[src/rtl/mdu_hilo_if.sv]
`default_nettype none
`timescale 1ns/1ps
// ============================================================================
// Module      : mdu_hilo_if
// Description : EX-stage bundle between the pipeline and the multiply/divide
//               unit. The master (pipeline) presents ops and MFHI/MFLO
//               requests. The slave (mdu_hilo) returns HI/LO, status and the
//               stall request.
//   start, op, rs_val, rt_val, mf_req, flush : master -> slave
//   hi, lo, busy, done, stall_req            : slave  -> master
// Revision    : 1.0 - initial release
// ============================================================================
interface mdu_hilo_if #(
    parameter int WIDTH = 32
);
    logic             start;
    logic [2:0]       op;
    logic [WIDTH-1:0] rs_val;
    logic [WIDTH-1:0] rt_val;
    logic             mf_req;
    logic             flush;
    logic [WIDTH-1:0] hi;
    logic [WIDTH-1:0] lo;
    logic             busy;
    logic             done;
    logic             stall_req;

    modport master (
        output start, op, rs_val, rt_val, mf_req, flush,
        input  hi, lo, busy, done, stall_req
    );

    modport slave (
        input  start, op, rs_val, rt_val, mf_req, flush,
        output hi, lo, busy, done, stall_req
    );
endinterface
`default_nettype wire

[src/rtl/mdu_hilo.sv]
`default_nettype none
`timescale 1ns/1ps
// ============================================================================
// Module      : mdu_hilo
// Description : Iterative multiply/divide unit with HI/LO registers for the
//               EX stage. It handles MULT/MULTU (shift-add) and DIV/DIVU
//               (restoring division), one bit per cycle, plus MTHI/MTLO.
//               The HI/LO registers are read combinationally for MFHI/MFLO.
// Ports       : clk   - rising-edge clock
//               reset - asynchronous, active-low
//               bus   - mdu_hilo_if.slave (op request, HI/LO, busy, done,
//                       stall_req)
// Revision    : 1.0 - initial release
// ============================================================================
module mdu_hilo #(
    parameter int WIDTH = 32
) (
    input  wire logic   clk,
    input  wire logic   reset,
    mdu_hilo_if.slave   bus
);

    localparam int CNT_W = (WIDTH > 1) ? $clog2(WIDTH) : 1;

    typedef enum logic [1:0] {
        ST_IDLE = 2'd0,
        ST_RUN  = 2'd1,
        ST_FIX  = 2'd2
    } state_t;

    state_t             r_state;
    state_t             w_state_next;
    logic [CNT_W-1:0]   r_cnt;
    logic [2*WIDTH-1:0] r_acc;      // mult: {partial, multiplier}; div: {rem, quotient}
    logic [WIDTH-1:0]   r_b;        // multiplicand or divisor magnitude
    logic               r_is_div;
    logic               r_neg_res;  // operand signs differ
    logic               r_neg_rem;  // dividend was negative
    logic               r_div0;
    logic [WIDTH-1:0]   r_hi;
    logic [WIDTH-1:0]   r_lo;
    logic               r_done;

    // Operand preparation
    logic               w_accept;
    logic               w_signed;
    logic               w_rs_neg;
    logic               w_rt_neg;
    logic [WIDTH-1:0]   w_rs_mag;
    logic [WIDTH-1:0]   w_rt_mag;

    assign w_accept = bus.start & ~bus.flush & (r_state == ST_IDLE);
    assign w_signed = ~bus.op[0];   // op 0 (MULT) and 2 (DIV) are signed
    assign w_rs_neg = w_signed & bus.rs_val[WIDTH-1];
    assign w_rt_neg = w_signed & bus.rt_val[WIDTH-1];
    assign w_rs_mag = w_rs_neg ? (-bus.rs_val) : bus.rs_val;
    assign w_rt_mag = w_rt_neg ? (-bus.rt_val) : bus.rt_val;

    // One shift-add multiply step
    logic [WIDTH:0]     w_mul_sum;
    logic [2*WIDTH-1:0] w_mul_next;
    assign w_mul_sum  = {1'b0, r_acc[2*WIDTH-1:WIDTH]}
                      + (r_acc[0] ? {1'b0, r_b} : {(WIDTH+1){1'b0}});
    assign w_mul_next = {w_mul_sum, r_acc[WIDTH-1:1]};

    // One restoring divide step. The remainder stays below the divisor, so
    // the shifted remainder always fits in WIDTH+1 bits.
    logic [WIDTH:0]     w_div_shift;
    logic [WIDTH:0]     w_div_diff;
    logic [2*WIDTH-1:0] w_div_next;
    assign w_div_shift = {r_acc[2*WIDTH-1:WIDTH], r_acc[WIDTH-1]};
    assign w_div_diff  = w_div_shift - {1'b0, r_b};
    assign w_div_next  = w_div_diff[WIDTH]
                       ? {w_div_shift[WIDTH-1:0], r_acc[WIDTH-2:0], 1'b0}
                       : {w_div_diff[WIDTH-1:0],  r_acc[WIDTH-2:0], 1'b1};

    // Sign fixup. A divide by zero leaves the dividend magnitude in the
    // remainder, so the dividend-sign fixup restores rs_val exactly.
    logic [2*WIDTH-1:0] w_prod_fix;
    logic [WIDTH-1:0]   w_quo_fix;
    logic [WIDTH-1:0]   w_rem_fix;
    assign w_prod_fix = r_neg_res ? (-r_acc) : r_acc;
    assign w_quo_fix  = r_div0 ? {WIDTH{1'b1}}
                      : (r_neg_res ? (-r_acc[WIDTH-1:0]) : r_acc[WIDTH-1:0]);
    assign w_rem_fix  = r_neg_rem ? (-r_acc[2*WIDTH-1:WIDTH])
                                  : r_acc[2*WIDTH-1:WIDTH];

    // FSM state register
    always_ff @(posedge clk or negedge reset) begin
        if (!reset) begin
            r_state <= ST_IDLE;
        end else begin
            r_state <= w_state_next;
        end
    end

    // FSM next state. Once in FIX the result is committed; a flush is too late.
    always_comb begin
        w_state_next = r_state;
        case (r_state)
            ST_IDLE: if (w_accept && !bus.op[2]) w_state_next = ST_RUN;
            ST_RUN: begin
                if (bus.flush)           w_state_next = ST_IDLE;
                else if (r_cnt == '0)    w_state_next = ST_FIX;
            end
            ST_FIX:  w_state_next = ST_IDLE;
            default: w_state_next = ST_IDLE;
        endcase
    end

    // Datapath and HI/LO
    always_ff @(posedge clk or negedge reset) begin
        if (!reset) begin
            r_cnt     <= '0;
            r_acc     <= '0;
            r_b       <= '0;
            r_is_div  <= 1'b0;
            r_neg_res <= 1'b0;
            r_neg_rem <= 1'b0;
            r_div0    <= 1'b0;
            r_hi      <= '0;
            r_lo      <= '0;
            r_done    <= 1'b0;
        end else begin
            r_done <= 1'b0;
            case (r_state)
                ST_IDLE: begin
                    if (w_accept) begin
                        if (!bus.op[2]) begin
                            r_is_div  <= bus.op[1];
                            r_neg_res <= w_rs_neg ^ w_rt_neg;
                            r_neg_rem <= w_rs_neg;
                            r_div0    <= bus.op[1] & (bus.rt_val == '0);
                            r_b       <= bus.op[1] ? w_rt_mag : w_rs_mag;
                            r_acc     <= {{WIDTH{1'b0}}, (bus.op[1] ? w_rs_mag : w_rt_mag)};
                            r_cnt     <= CNT_W'(WIDTH - 1);
                        end else if (bus.op == 3'd4) begin
                            r_hi <= bus.rs_val;
                        end else if (bus.op == 3'd5) begin
                            r_lo <= bus.rs_val;
                        end
                    end
                end
                ST_RUN: begin
                    if (!bus.flush) begin
                        r_acc <= r_is_div ? w_div_next : w_mul_next;
                        if (r_cnt != '0) r_cnt <= r_cnt - 1'b1;
                    end
                end
                ST_FIX: begin
                    r_done <= 1'b1;
                    if (r_is_div) begin
                        r_hi <= w_rem_fix;
                        r_lo <= w_quo_fix;
                    end else begin
                        {r_hi, r_lo} <= w_prod_fix;
                    end
                end
                default: ;
            endcase
        end
    end

    assign bus.hi        = r_hi;
    assign bus.lo        = r_lo;
    assign bus.busy      = (r_state != ST_IDLE);
    assign bus.done      = r_done;
    assign bus.stall_req = bus.busy & (bus.start | bus.mf_req);

endmodule
`default_nettype wire

[src/flat_wrapper.sv]
// flat-port wrapper written by rule: the top's interface ports become plain ports
module mdu_hilo_flat 
#(
    parameter int WIDTH = 32
)
  (clk, reset, bus_start, bus_op, bus_rs_val, bus_rt_val, bus_mf_req, bus_flush, bus_hi, bus_lo, bus_busy, bus_done, bus_stall_req);
  mdu_hilo_if #(.WIDTH(WIDTH)) bus_i ();
  input  wire logic clk;
  input  wire logic reset;
  input wire logic [$bits(bus_i.start)-1:0] bus_start;
  input wire logic [$bits(bus_i.op)-1:0] bus_op;
  input wire logic [$bits(bus_i.rs_val)-1:0] bus_rs_val;
  input wire logic [$bits(bus_i.rt_val)-1:0] bus_rt_val;
  input wire logic [$bits(bus_i.mf_req)-1:0] bus_mf_req;
  input wire logic [$bits(bus_i.flush)-1:0] bus_flush;
  output wire logic [$bits(bus_i.hi)-1:0] bus_hi;
  output wire logic [$bits(bus_i.lo)-1:0] bus_lo;
  output wire logic [$bits(bus_i.busy)-1:0] bus_busy;
  output wire logic [$bits(bus_i.done)-1:0] bus_done;
  output wire logic [$bits(bus_i.stall_req)-1:0] bus_stall_req;
  assign bus_i.start = bus_start;
  assign bus_i.op = bus_op;
  assign bus_i.rs_val = bus_rs_val;
  assign bus_i.rt_val = bus_rt_val;
  assign bus_i.mf_req = bus_mf_req;
  assign bus_i.flush = bus_flush;
  assign bus_hi = bus_i.hi;
  assign bus_lo = bus_i.lo;
  assign bus_busy = bus_i.busy;
  assign bus_done = bus_i.done;
  assign bus_stall_req = bus_i.stall_req;
  mdu_hilo #(.WIDTH(WIDTH)) u_core (.clk(clk), .reset(reset), .bus(bus_i));
endmodule
[config.mk]
export PLATFORM = ihp-sg13g2
export DESIGN_NAME = mdu_hilo_flat
export DESIGN_NICKNAME = d
export VERILOG_FILES = /design/src/rtl/mdu_hilo_if.sv /design/src/rtl/mdu_hilo.sv /design/src/flat_wrapper.sv
export SDC_FILE = /design/constraint.sdc
export NUM_CORES = 1
export LEC_CHECK = 0
export BUFFER_PORTS_ARGS = -buffer_cell sg13g2_buf_4
export CORE_MARGIN = 22
export CORE_UTILIZATION = 60
export CTS_CLUSTER_DIAMETER = 40
export CTS_CLUSTER_SIZE = 4
export DETAILED_ROUTE_END_ITERATION = 6
export PLACE_DENSITY = 0.86
export SYNTH_ARGS = -nofsm -noshare
export SYNTH_HDL_FRONTEND = slang
export SYNTH_SLANG_ARGS = --single-unit
[constraint.sdc]
create_clock -name clk -period 4.75 [get_ports clk]
set_clock_uncertainty 0.15 [all_clocks]
set_input_delay 0.2375 -clock clk [delete_from_list [all_inputs] [get_ports clk]]
set_output_delay 0.2375 -clock clk [all_outputs]
set_load 0.005 [all_outputs]
After elaboration in Yosys (flattened, before gate mapping)
Index checks and enable logic that the tools add are counted.
- bits in registers: 172
- output and inout port bits: 67
- word-level logic and storage cells: 95
- add/subtract/negate cells: 8
- eq/ne operators: 14
- muxes and demuxes: 36
- bitwise operators: 11
- reduce and logical (&&, ||, !) cells: 15
- operator list (cell ; count):
    $mux 32 ; 17
    $mux 64 ; 6
    $neg 32->32 ; 4
    $pmux 32 s2 ; 2
    $pmux 64 s2 ; 1
    $neg 64->64 ; 1
    $add 32x33->33 ; 1
    $sub 33x32->33 ; 1
    $logic_not 32->1 ; 1
    $mux 5 ; 4
    $ne 2x2->1 const B ; 7
    $pmux 5 s2 ; 1
    $reduce_and 5->1 ; 2
    $reduce_and 4->1 ; 2
    $and 1x1->1 ; 6
    $eq 3x3->1 const B ; 2
    $mux 2 ; 3
    $reduce_bool 2->1 ; 3
    $logic_not 5->1 ; 1
    $reduce_bool 5->1 ; 1
    $sub 5x1->5 const B ; 1
    $ne 2x1->1 const B ; 2
    $pmux 2 s2 ; 1
    $ne 3x2->1 const B ; 1
    other kinds (11) ; 13

Logic depth before layout (Yosys ltp)
Gate-level depths: netlist of run 1.
- depth in word-level cells: 7
- mapped depth: 18
- depth with buffers taken out: 12

Least setup slack after synthesis of run 1
No wires, ideal clock.
- path type: register to register
- start point: register u_core.r_acc[0]
- end point: register u_core.r_hi[23] (netlist: u_core.bus.hi[23])
- data arrival time: 2176 ps
- slack: 2285 ps
- stages on the path, launching flop included: 19
- path buffers: 7
- clock period less this slack: 2465 ps
- cells stage by stage: dfrbpq_1 > buf_8 > or4_1 > buf_2 > nor4_2 > nand4_1 > buf_4 > or3_1 > buf_4 > or2_1 > buf_2 > nor4_2 > a21oi_1 > buf_4 > or2_1 > buf_2 > o21ai_1 > xor2_1 > a221oi_1
- cells in the longest elaborated chain, start to end: 4
- RTL lines (what ; line ; RTL):
    from (decl) ; mdu_hilo.sv:34 ; logic [2*WIDTH-1:0] r_acc;
    from (signal assigned) ; mdu_hilo.sv:135 ; r_acc <= {{WIDTH{1'b0}}, (bus.op[1] ? w_rs_mag : w_rt_mag)};
    from (signal assigned) ; mdu_hilo.sv:146 ; r_acc <= r_is_div ? w_div_next : w_mul_next;
    $neg 64->64 ; mdu_hilo.sv:82 ; assign w_prod_fix = r_neg_res ? (-r_acc) : r_acc;
    $mux 64 ; mdu_hilo.sv:82 ;
    $mux 32 ; mdu_hilo.sv:152 ; if (r_is_div) begin
    $pmux 32 s2 ; mdu_hilo.sv:126 ; case (r_state)
    to (signal assigned) ; mdu_hilo.sv:138 ; r_hi <= bus.rs_val;
    to (signal assigned) ; mdu_hilo.sv:153 ; r_hi <= w_rem_fix;
    to (signal assigned) ; mdu_hilo.sv:156 ; {r_hi, r_lo} <= w_prod_fix;
    to (decl) ; mdu_hilo.sv:40 ; logic [WIDTH-1:0] r_hi;
No other way between the ends.
A chain may end at the register's enable or synchronous reset.

Worst setup path in the final report of run 1
- start point: register u_core.r_acc[0]
- end point: register u_core.r_acc[61]
- cells in the longest elaborated chain, start to end: 5
- RTL lines (what ; line ; RTL):
    $mux 32 ; mdu_hilo.sv:63 ; + (r_acc[0] ? {1'b0, r_b} : {(WIDTH+1){1'b0}});
    $add 32x33->33 ; mdu_hilo.sv:63 ;
    $mux 64 ; mdu_hilo.sv:146 ;
    $mux 64 ; mdu_hilo.sv:145 ; if (!bus.flush) begin
    $pmux 64 s2 ; mdu_hilo.sv:126 ;
No other way between the ends. The select of a mux whose other input is x is not followed.

==> results of run 1 <==
==> worst min-delay path: cells and delay by family <==
family / cells / cell delay, ns
buf+inv: 1 / 0.08
compound gates: 1 / 0.11
simple gates: 1 / 0.07
==> metrics by stage <==
step	hold slack (ns)	std cells	util [%]	cell area (sq um)	setup WS, ns
detailed placement	0.134	2403	62.9	30700	1.60
floorplan	0.120	2318	-	29800	2.29
CTS	0.00966	2481	66.6	32500	1.57
finish	0.0380	2482	66.7	32600	1.47
global route	0.0173	2482	66.7	32600	1.23
global placement	0.130	2403	62.9	30700	1.71
==> layout by cell type (no fill, tap or decap), types with 6 or more instances in the layout <==
cell type,netlist,layout
o21ai_1,218,218
nand3_1,43,43
xnor2_1,174,174
nor2b_1,44,44
nand2b_1,58,58
a21oi_1,213,213
nor4_1,22,22
a221oi_1,74,74
dlygate4sd3_1,0,18
and2_1,32,32
nand2_1,229,229
xor2_1,66,66
nand4_1,14,14
mux2_1,56,56
buf_4,52,138
a22oi_1,70,70
dfrbpq_1,172,172
nor4_2,7,7
nor3_1,98,98
buf_8,16,33
inv_1,122,134
and4_1,6,6
nor2_1,178,178
and3_1,9,9
or2_1,28,28
or4_1,11,11
nand3b_1,10,10
buf_1,193,244
a21o_1,42,42
or3_1,8,8
buf_16,0,16
==> registers in the layout (all words and copies together), names as in the netlist <==
signal            count
u_core.r_acc         64
u_core.bus.hi        32
u_core.bus.lo        32
u_core.r_b           32
u_core.r_cnt          5
u_core.r_state        2
u_core.bus.done       1
u_core.r_div0         1
u_core.r_is_div       1
u_core.r_neg_rem      1
u_core.r_neg_res      1
==> cell families after synthesis <==
| kind of cell | synth area share, % |
|---|---|
| and+or+nand+nor | 23.3 |
| AOI/OAI and AO/OA | 21.4 |
| buffers and inverters | 11.9 |
| xor gates and xnor gates | 11.7 |
| DFF | 28.3 |
| muxes | 3.41 |
==> cells in the mapped netlist, types with 52 or more instances <==
master and n:
nand2_1 229, nor3_1 98, buf_1 193, o21ai_1 218
a22oi_1 70, a21oi_1 213, a221oi_1 74, mux2_1 56
buf_4 52, dfrbpq_1 172, nand2b_1 58, xor2_1 66
nor2_1 178, inv_1 122, xnor2_1 174
==> final cells by class <==
cell class / count / area, sq um / share of cell area, %
inverter: 125 / 686 / 2.11
clock inverter: 12 / 65.3 / 0.201
sequential: 172 / 8430 / 25.9
clock buffer: 49 / 1500 / 4.62
timing repair buffer: 400 / 4070 / 12.5
multi-input combinational: 1724 / 17800 / 54.7
==> per-layer routing <==
metal   wire length (microns)  vias up  part of all wire [%]  track usage [%]
Metal3                  34900     1401                    44             22.2
Metal4                   9660       46                    12             2.15
Metal2                  34100     8349                    43             33.8
Metal5                    762        -                  0.96            0.234
Metal1                      -     8294                     -                -
==> worst min path at each step <==
stage / start / endpoint / slack [ns]
final: bus_rs_val[28] / u_core.bus.hi[28] / 0.04
after global routing: bus_rs_val[28] / u_core.bus.hi[28] / 0.02
after CTS: bus_rs_val[12] / u_core.bus.hi[12] / 0.01
after detailed placement: u_core.bus.hi[0] / u_core.bus.hi[0] / 0.13
after global placement: u_core.bus.hi[24] / u_core.bus.hi[24] / 0.13
after floorplan: u_core.bus.hi[0] / u_core.bus.hi[0] / 0.12
==> power breakdown <==
| group | switching (mW) | internal (mW) |
|---|---|---|
| Sequential | 0.332 | 2.50 |
| Combinational | 2.03 | 1.37 |
| Clock | 0.531 | 1.01 |
==> metrics.cfg, run 1 <==
[run_status]
outcome = complete, but fails checks
violations = fanout limit

[clock_network]
hold_buffers = 17
cts_buffers = 49
clk_latency_ns = 0.38
ctsResizeCount = 0
cts_setup_buffers = 0
clock-root-buffer = buf_8
cts_sinks = 172
clk_pin_slew_ns = 0.03
cts_tree = built
htree_num_levels = 5
clockBufferDepth = 3

[critical_path]
timing.rr.start = u_core.r_acc[0]
startpoint = u_core.r_acc[0]
crit_type = register to register
endpoint_kind = register
cpPeakStageDelay_ns = 0.39
crit_cells = 15
cp_cell_sequence = buf_1 -> buf_1 -> buf_1 -> buf_1 -> buf_1 -> a21oi_1 -> nor4_1 -> nand3_1 -> o21ai_1 -> a221oi_1 -> a221oi_1 -> mux2_1 -> xnor2_1 -> a22oi_1 -> o21ai_1
rrSetupSlack_ns = 1.47
cp_max_fo = 8
crit_top_cell = buf_1
reg2reg_depth = 15
required_ns = 4.85
start_kind = register
crit_end = u_core.r_acc[61]
r2r-end = u_core.r_acc[61]
crit_slowest_cell = nor4_1
cp.arrival_ns = 3.38
crit_buf_inv = 5
cpLargestDelayFamily = compound AO/OA/AOI/OAI gates

[drt]
drc = 0
dr.first_iter.drc_count = 1887
ant_nets = 0
via_per_inst = 7.29
totalWireLength_microns = 79400
wl_per_cell_microns = 32.0
first_pass_iters = 5
vias = 18100

[timing]
worst_slew_pin_slew_ns = 0.604
finalMaxSlewViolations = 0
finalHoldViolCount = 0
max_freq_ghz = 0.305
fanout_violations = 1
final.period_utilization_pct = 69.1
rsz0062_at_grt = no
setup_violations = 0
finalSetupTns_ns = 0
period_needed_ns = 3.28
maxSlewHeadroom_pct = 75.9

[synth]
syn_nets = 2390
syn_area_sq_mm = 0.0298
yosysWarningCount = 1
synthDominantCellAreaShare_pct = 28.3
synth.distinct_cells = 39
ys_seq_area_share_pct = 28.3
ys.flop_type = dfrbpq_1
syn-mean-instance-area_sq_um = 12.8
synth_seq_cells = 172
synth.largest_area_cell = dfrbpq_1
synthCells = 2318
synth_area_leaders = dfrbpq_1 (28%), xnor2_1 (8.5%), o21ai_1 (6.6%)

[floorplanning]
die_y_microns = 267
coreArea_sq_mm = 0.0488
taps = 0
die_x_microns = 267
die_area_sq_mm = 0.0712
start_util_pct = 61.0
rows = 58
pin_count = 139

[pwr]
max-vdd-ir-drop_v = 0.00677
p_leak_nw = 1240
power_mw = 7.77
cellPowerDensity_mw_per_mm2 = 239

[layout]
nFillCells = 2391
antenna_cells = 0
final_nets = 2544
areaGrowthSynthToFinish_pct = 9.31
drive_above_1_share_pct = 8.50

[grt]
grt_max_degree = 17
globalRouteTotalUtil_pct = 14.2
grt_pass1_wl_microns = 120000
antenna_found_initial = 0
grt-ovfl-total = 0
grt_pass1_vias = 16900

[placed_design]
dp_hpwl_microns = 63900
port_buffers = 138
gp_congestion = 0.594

[min_path]
hold_depth = 3
min_path_type = input pin to register

[job]
maxCapViolCount = 0

(Power assumes the default switching activity.)
==> inputs of run 2 (changes only) <==
--- a/config.mk
+++ b/config.mk
@@ -7,7 +7,7 @@
 export LEC_CHECK = 0
 export BUFFER_PORTS_ARGS = -buffer_cell sg13g2_buf_4
 export CORE_MARGIN = 22
-export CORE_UTILIZATION = 60
+export CORE_UTILIZATION = 57
 export CTS_CLUSTER_DIAMETER = 40
 export CTS_CLUSTER_SIZE = 4
 export DETAILED_ROUTE_END_ITERATION = 6
==> constraint.sdc (replaced) <==
create_clock -name clk -period 2.7 [get_ports clk]
set_clock_uncertainty 0.15 [all_clocks]
set_input_delay 0.135 -clock clk [delete_from_list [all_inputs] [get_ports clk]]
set_output_delay 0.135 -clock clk [all_outputs]
set_load 0.005 [all_outputs]
==> run 2 against run 1 <==
Global-route usage rose by 0.93 points. The run ends with fanout limit, setup timing unresolved. Largest cell class unchanged. Combinational power is 88% higher. Core utilization down 1.0 points. Sequential power grew 78%.
==> metrics.cfg, run 2 (synthesis results as in run 1) <==
[run_status]
outcome = complete, but fails checks  ; unchanged
violations = fanout limit, setup timing  ; was fanout limit

[placed_design]
place_inst = 2457  ; was 2403
port_buffers = 138  ; unchanged
dpl_cell_area_sq_mm = 0.0311  ; was 0.0307 sq mm
dp_hpwl_microns = 67200  ; was 63900 microns
gp_congestion = 0.583  ; was 0.594

[timing]
finalMaxSlewViolations = 0  ; unchanged
worst_slew_pin_slew_ns = 0.510  ; was 0.604 ns
period_needed_ns = 2.73  ; was 3.28 ns
maxSlewHeadroom_pct = 79.7  ; was 75.9%
setup_ws_ns = -0.0280  ; was 1.47 ns
fanout_violations = 1  ; unchanged
finalHoldViolCount = 0  ; unchanged
setup_violations = 2  ; was 0
final.period_utilization_pct = 101  ; was 69.1%
max_freq_ghz = 0.367  ; was 0.305 GHz

[floorplanning]
start_util_pct = 57.5  ; was 61.0%
rows = 60  ; was 58
die_y_microns = 273  ; was 267 microns
die_x_microns = 273  ; was 267 microns
pin_count = 139  ; unchanged
die_area_sq_mm = 0.0743  ; was 0.0712 sq mm
coreArea_sq_mm = 0.0518  ; was 0.0488 sq mm
taps = 0  ; unchanged

[layout]
top_register = u_core.r_acc  ; unchanged
ff_latch_area_sq_mm = 0.00843  ; about the same
largest_reg_flops = 64  ; unchanged
drive_above_1_share_pct = 9.99  ; was 8.50%
final_common_cell = buf_1  ; unchanged
fin_cells = 2603  ; was 2482
multi_input_area_sq_mm = 0.0179  ; was 0.0178 sq mm
nFillCells = 2428  ; was 2391
areaGrowthSynthToFinish_pct = 14.2  ; was 9.31%
final_cell_mix = buf_1 (294), nand2_1 (228), o21ai_1 (218)  ; was buf_1 (244), nand2_1 (229), o21ai_1 (218)
final_nets = 2665  ; was 2544
antenna_cells = 0  ; unchanged
fin_area_sq_mm = 0.0340  ; was 0.0326 sq mm

[grt]
grt_pass1_wl_microns = 130000  ; was 120000 microns
grt_max_degree = 17  ; unchanged
globalRouteTotalUtil_pct = 15.2  ; was 14.2%
grt_pass1_vias = 17600  ; was 16900
grt-ovfl-total = 0  ; unchanged
antenna_found_initial = 0  ; unchanged

[critical_path]
cp_cell_sequence = nand2b_2 -> and3_1 -> a221oi_1 -> a221oi_1 -> buf_2 -> a21o_1 -> a221oi_1 -> a221oi_1 -> a21o_2 -> and3_1 -> buf_8 -> buf_2 -> nor3_1 -> xnor2_1 -> o21ai_1  ; was buf_1 -> buf_1 -> buf_1 -> buf_1 -> buf_1 -> a21oi_1 -> nor4_1 -> nand3_1 -> o21ai_1 -> a221oi_1 -> a221oi_1 -> mux2_1 -> xnor2_1 -> a22oi_1 -> o21ai_1
cp_max_fo = 8  ; unchanged
r2r-end = u_core.r_acc[40]  ; was u_core.r_acc[61]
crit_slowest_cell = dfrbpq_1  ; was nor4_1
cpPeakStageDelay_ns = 0.22  ; was 0.39 ns
cp.arrival_ns = 2.82  ; was 3.38 ns
required_ns = 2.80  ; was 4.85 ns
crit_end = u_core.r_acc[40]  ; was u_core.r_acc[61]
crit_top_cell = a221oi_1  ; was buf_1
crit_type = register to register  ; unchanged
timing.rr.start = u_core.r_acc[35]  ; was u_core.r_acc[0]
endpoint_kind = register  ; unchanged
startpoint = u_core.r_acc[35]  ; was u_core.r_acc[0]
rrSetupSlack_ns = -0.03  ; was 1.47 ns
reg2reg_depth = 15  ; unchanged
start_kind = register  ; unchanged

[clock_network]
clock-root-buffer = buf_8  ; unchanged
clk_pin_slew_ns = 0.03  ; about the same
clk_latency_ns = 0.38  ; about the same
clockBufferDepth = 3  ; unchanged
cts_sinks = 172  ; unchanged
cts_buffers = 49  ; unchanged
cts_tree = built  ; unchanged
htree_num_levels = 5  ; unchanged

[drt]
ant_nets = 0  ; unchanged
dr.first_iter.drc_count = 2180  ; was 1887
totalWireLength_microns = 87800  ; was 79400 microns
vias = 19200  ; was 18100
first_pass_iters = 7  ; was 5
via_per_inst = 7.36  ; was 7.29
drc = 0  ; unchanged
wl_per_cell_microns = 33.7  ; was 32.0 microns

[pwr]
power_mw = 14.2  ; was 7.77 mW
cellPowerDensity_mw_per_mm2 = 416  ; was 239 mW/mm^2
max-vdd-ir-drop_v = 0.00697  ; was 0.00677 V
p_leak_nw = 1380  ; was 1240 nW

[min_path]
min_path_type = input pin to register  ; unchanged

[job]
maxCapViolCount = 0  ; unchanged

==> run 2: changes by cell type in the layout (fill, tap and decap cells not counted), moves of 3 or more <==
cell           change
buf_2             +23
nor2_1             -3
dlygate4sd3_1     +43
buf_4              +4
nor2_2             +3
nor3_2             +6
dfrbpq_2           +4
buf_1             +50
nor3_1             -6
dfrbpq_1           -4
==> run 2: critical path, delay by kind of cell, from the launching register on <==
family	cells	cell delay, ns
xor+xnor	1	0.12
buf+inv	3	0.33
simple gates	4	0.58
flops	1	0.22
compound gates	7	1.17
==> run 2: worst min-delay path by stage <==
stage,startpoint,to,slack (ns),depth (start not counted)
after global routing,bus_rt_val[24],u_core.r_b[24],0.02,4
final,bus_rs_val[1],u_core.bus.hi[1],0.03,3
after global placement,u_core.bus.hi[0],u_core.bus.hi[0],0.13,2
after floorplan,reset,u_core.bus.done,0.08,0
after CTS,bus_rs_val[1],u_core.bus.hi[1],0.002,3
after detailed placement,u_core.bus.hi[0],u_core.bus.hi[0],0.13,2
==> run 2: cell type report <==
cell class,count,area share (%)
clock buffer,49,4.42
clock inverter,12,0.192
inverter,125,2.02
multi-input combinational,1724,52.6
sequential,172,24.8
timing repair buffer,521,15.9
==> run 2: power by group <==
group / switching, mW / total [mW] / internal [mW]
clock: 0.957 / 2.73 / 1.77
combinational: 3.82 / 6.39 / 2.57
sequential: 0.631 / 5.03 / 4.40
==> run 2: what timing repair did <==
item / 4_1_cts / 5_1_grt
setup buffers: 1 / 23
hold buffers: 60 / 1
endpoints found under the setup margin: 5 / 67
endpoints found under the hold margin: 94 / 1
pin swaps: 1 / 28
resized for setup: 1 / 37
==> run 2: metrics by stage <==
stage / setup TNS [ns] / utilization (%) / setup WS (ns) / hold slack [ns]
final: -0.0290 / 65.6 / -0.0280 / 0.0252
after global routing: -0.811 / 65.6 / -0.124 / 0.0155
after CTS: 0 / 65.0 / 0.000801 / 0.00157
after detailed placement: -0.0843 / 60.1 / -0.0477 / 0.131
after global placement: 0 / 60.1 / 0.123 / 0.130
after floorplan: 0 / - / 0.235 / 0.0820
==> run 2: metal layers <==
metal	up-vias	track usage, %	wire length, microns
Metal5	-	0.0654	687
Metal4	87	2.95	12800
Metal3	1761	22.8	37100
Metal2	8795	36.6	37200
Metal1	8514	-	-
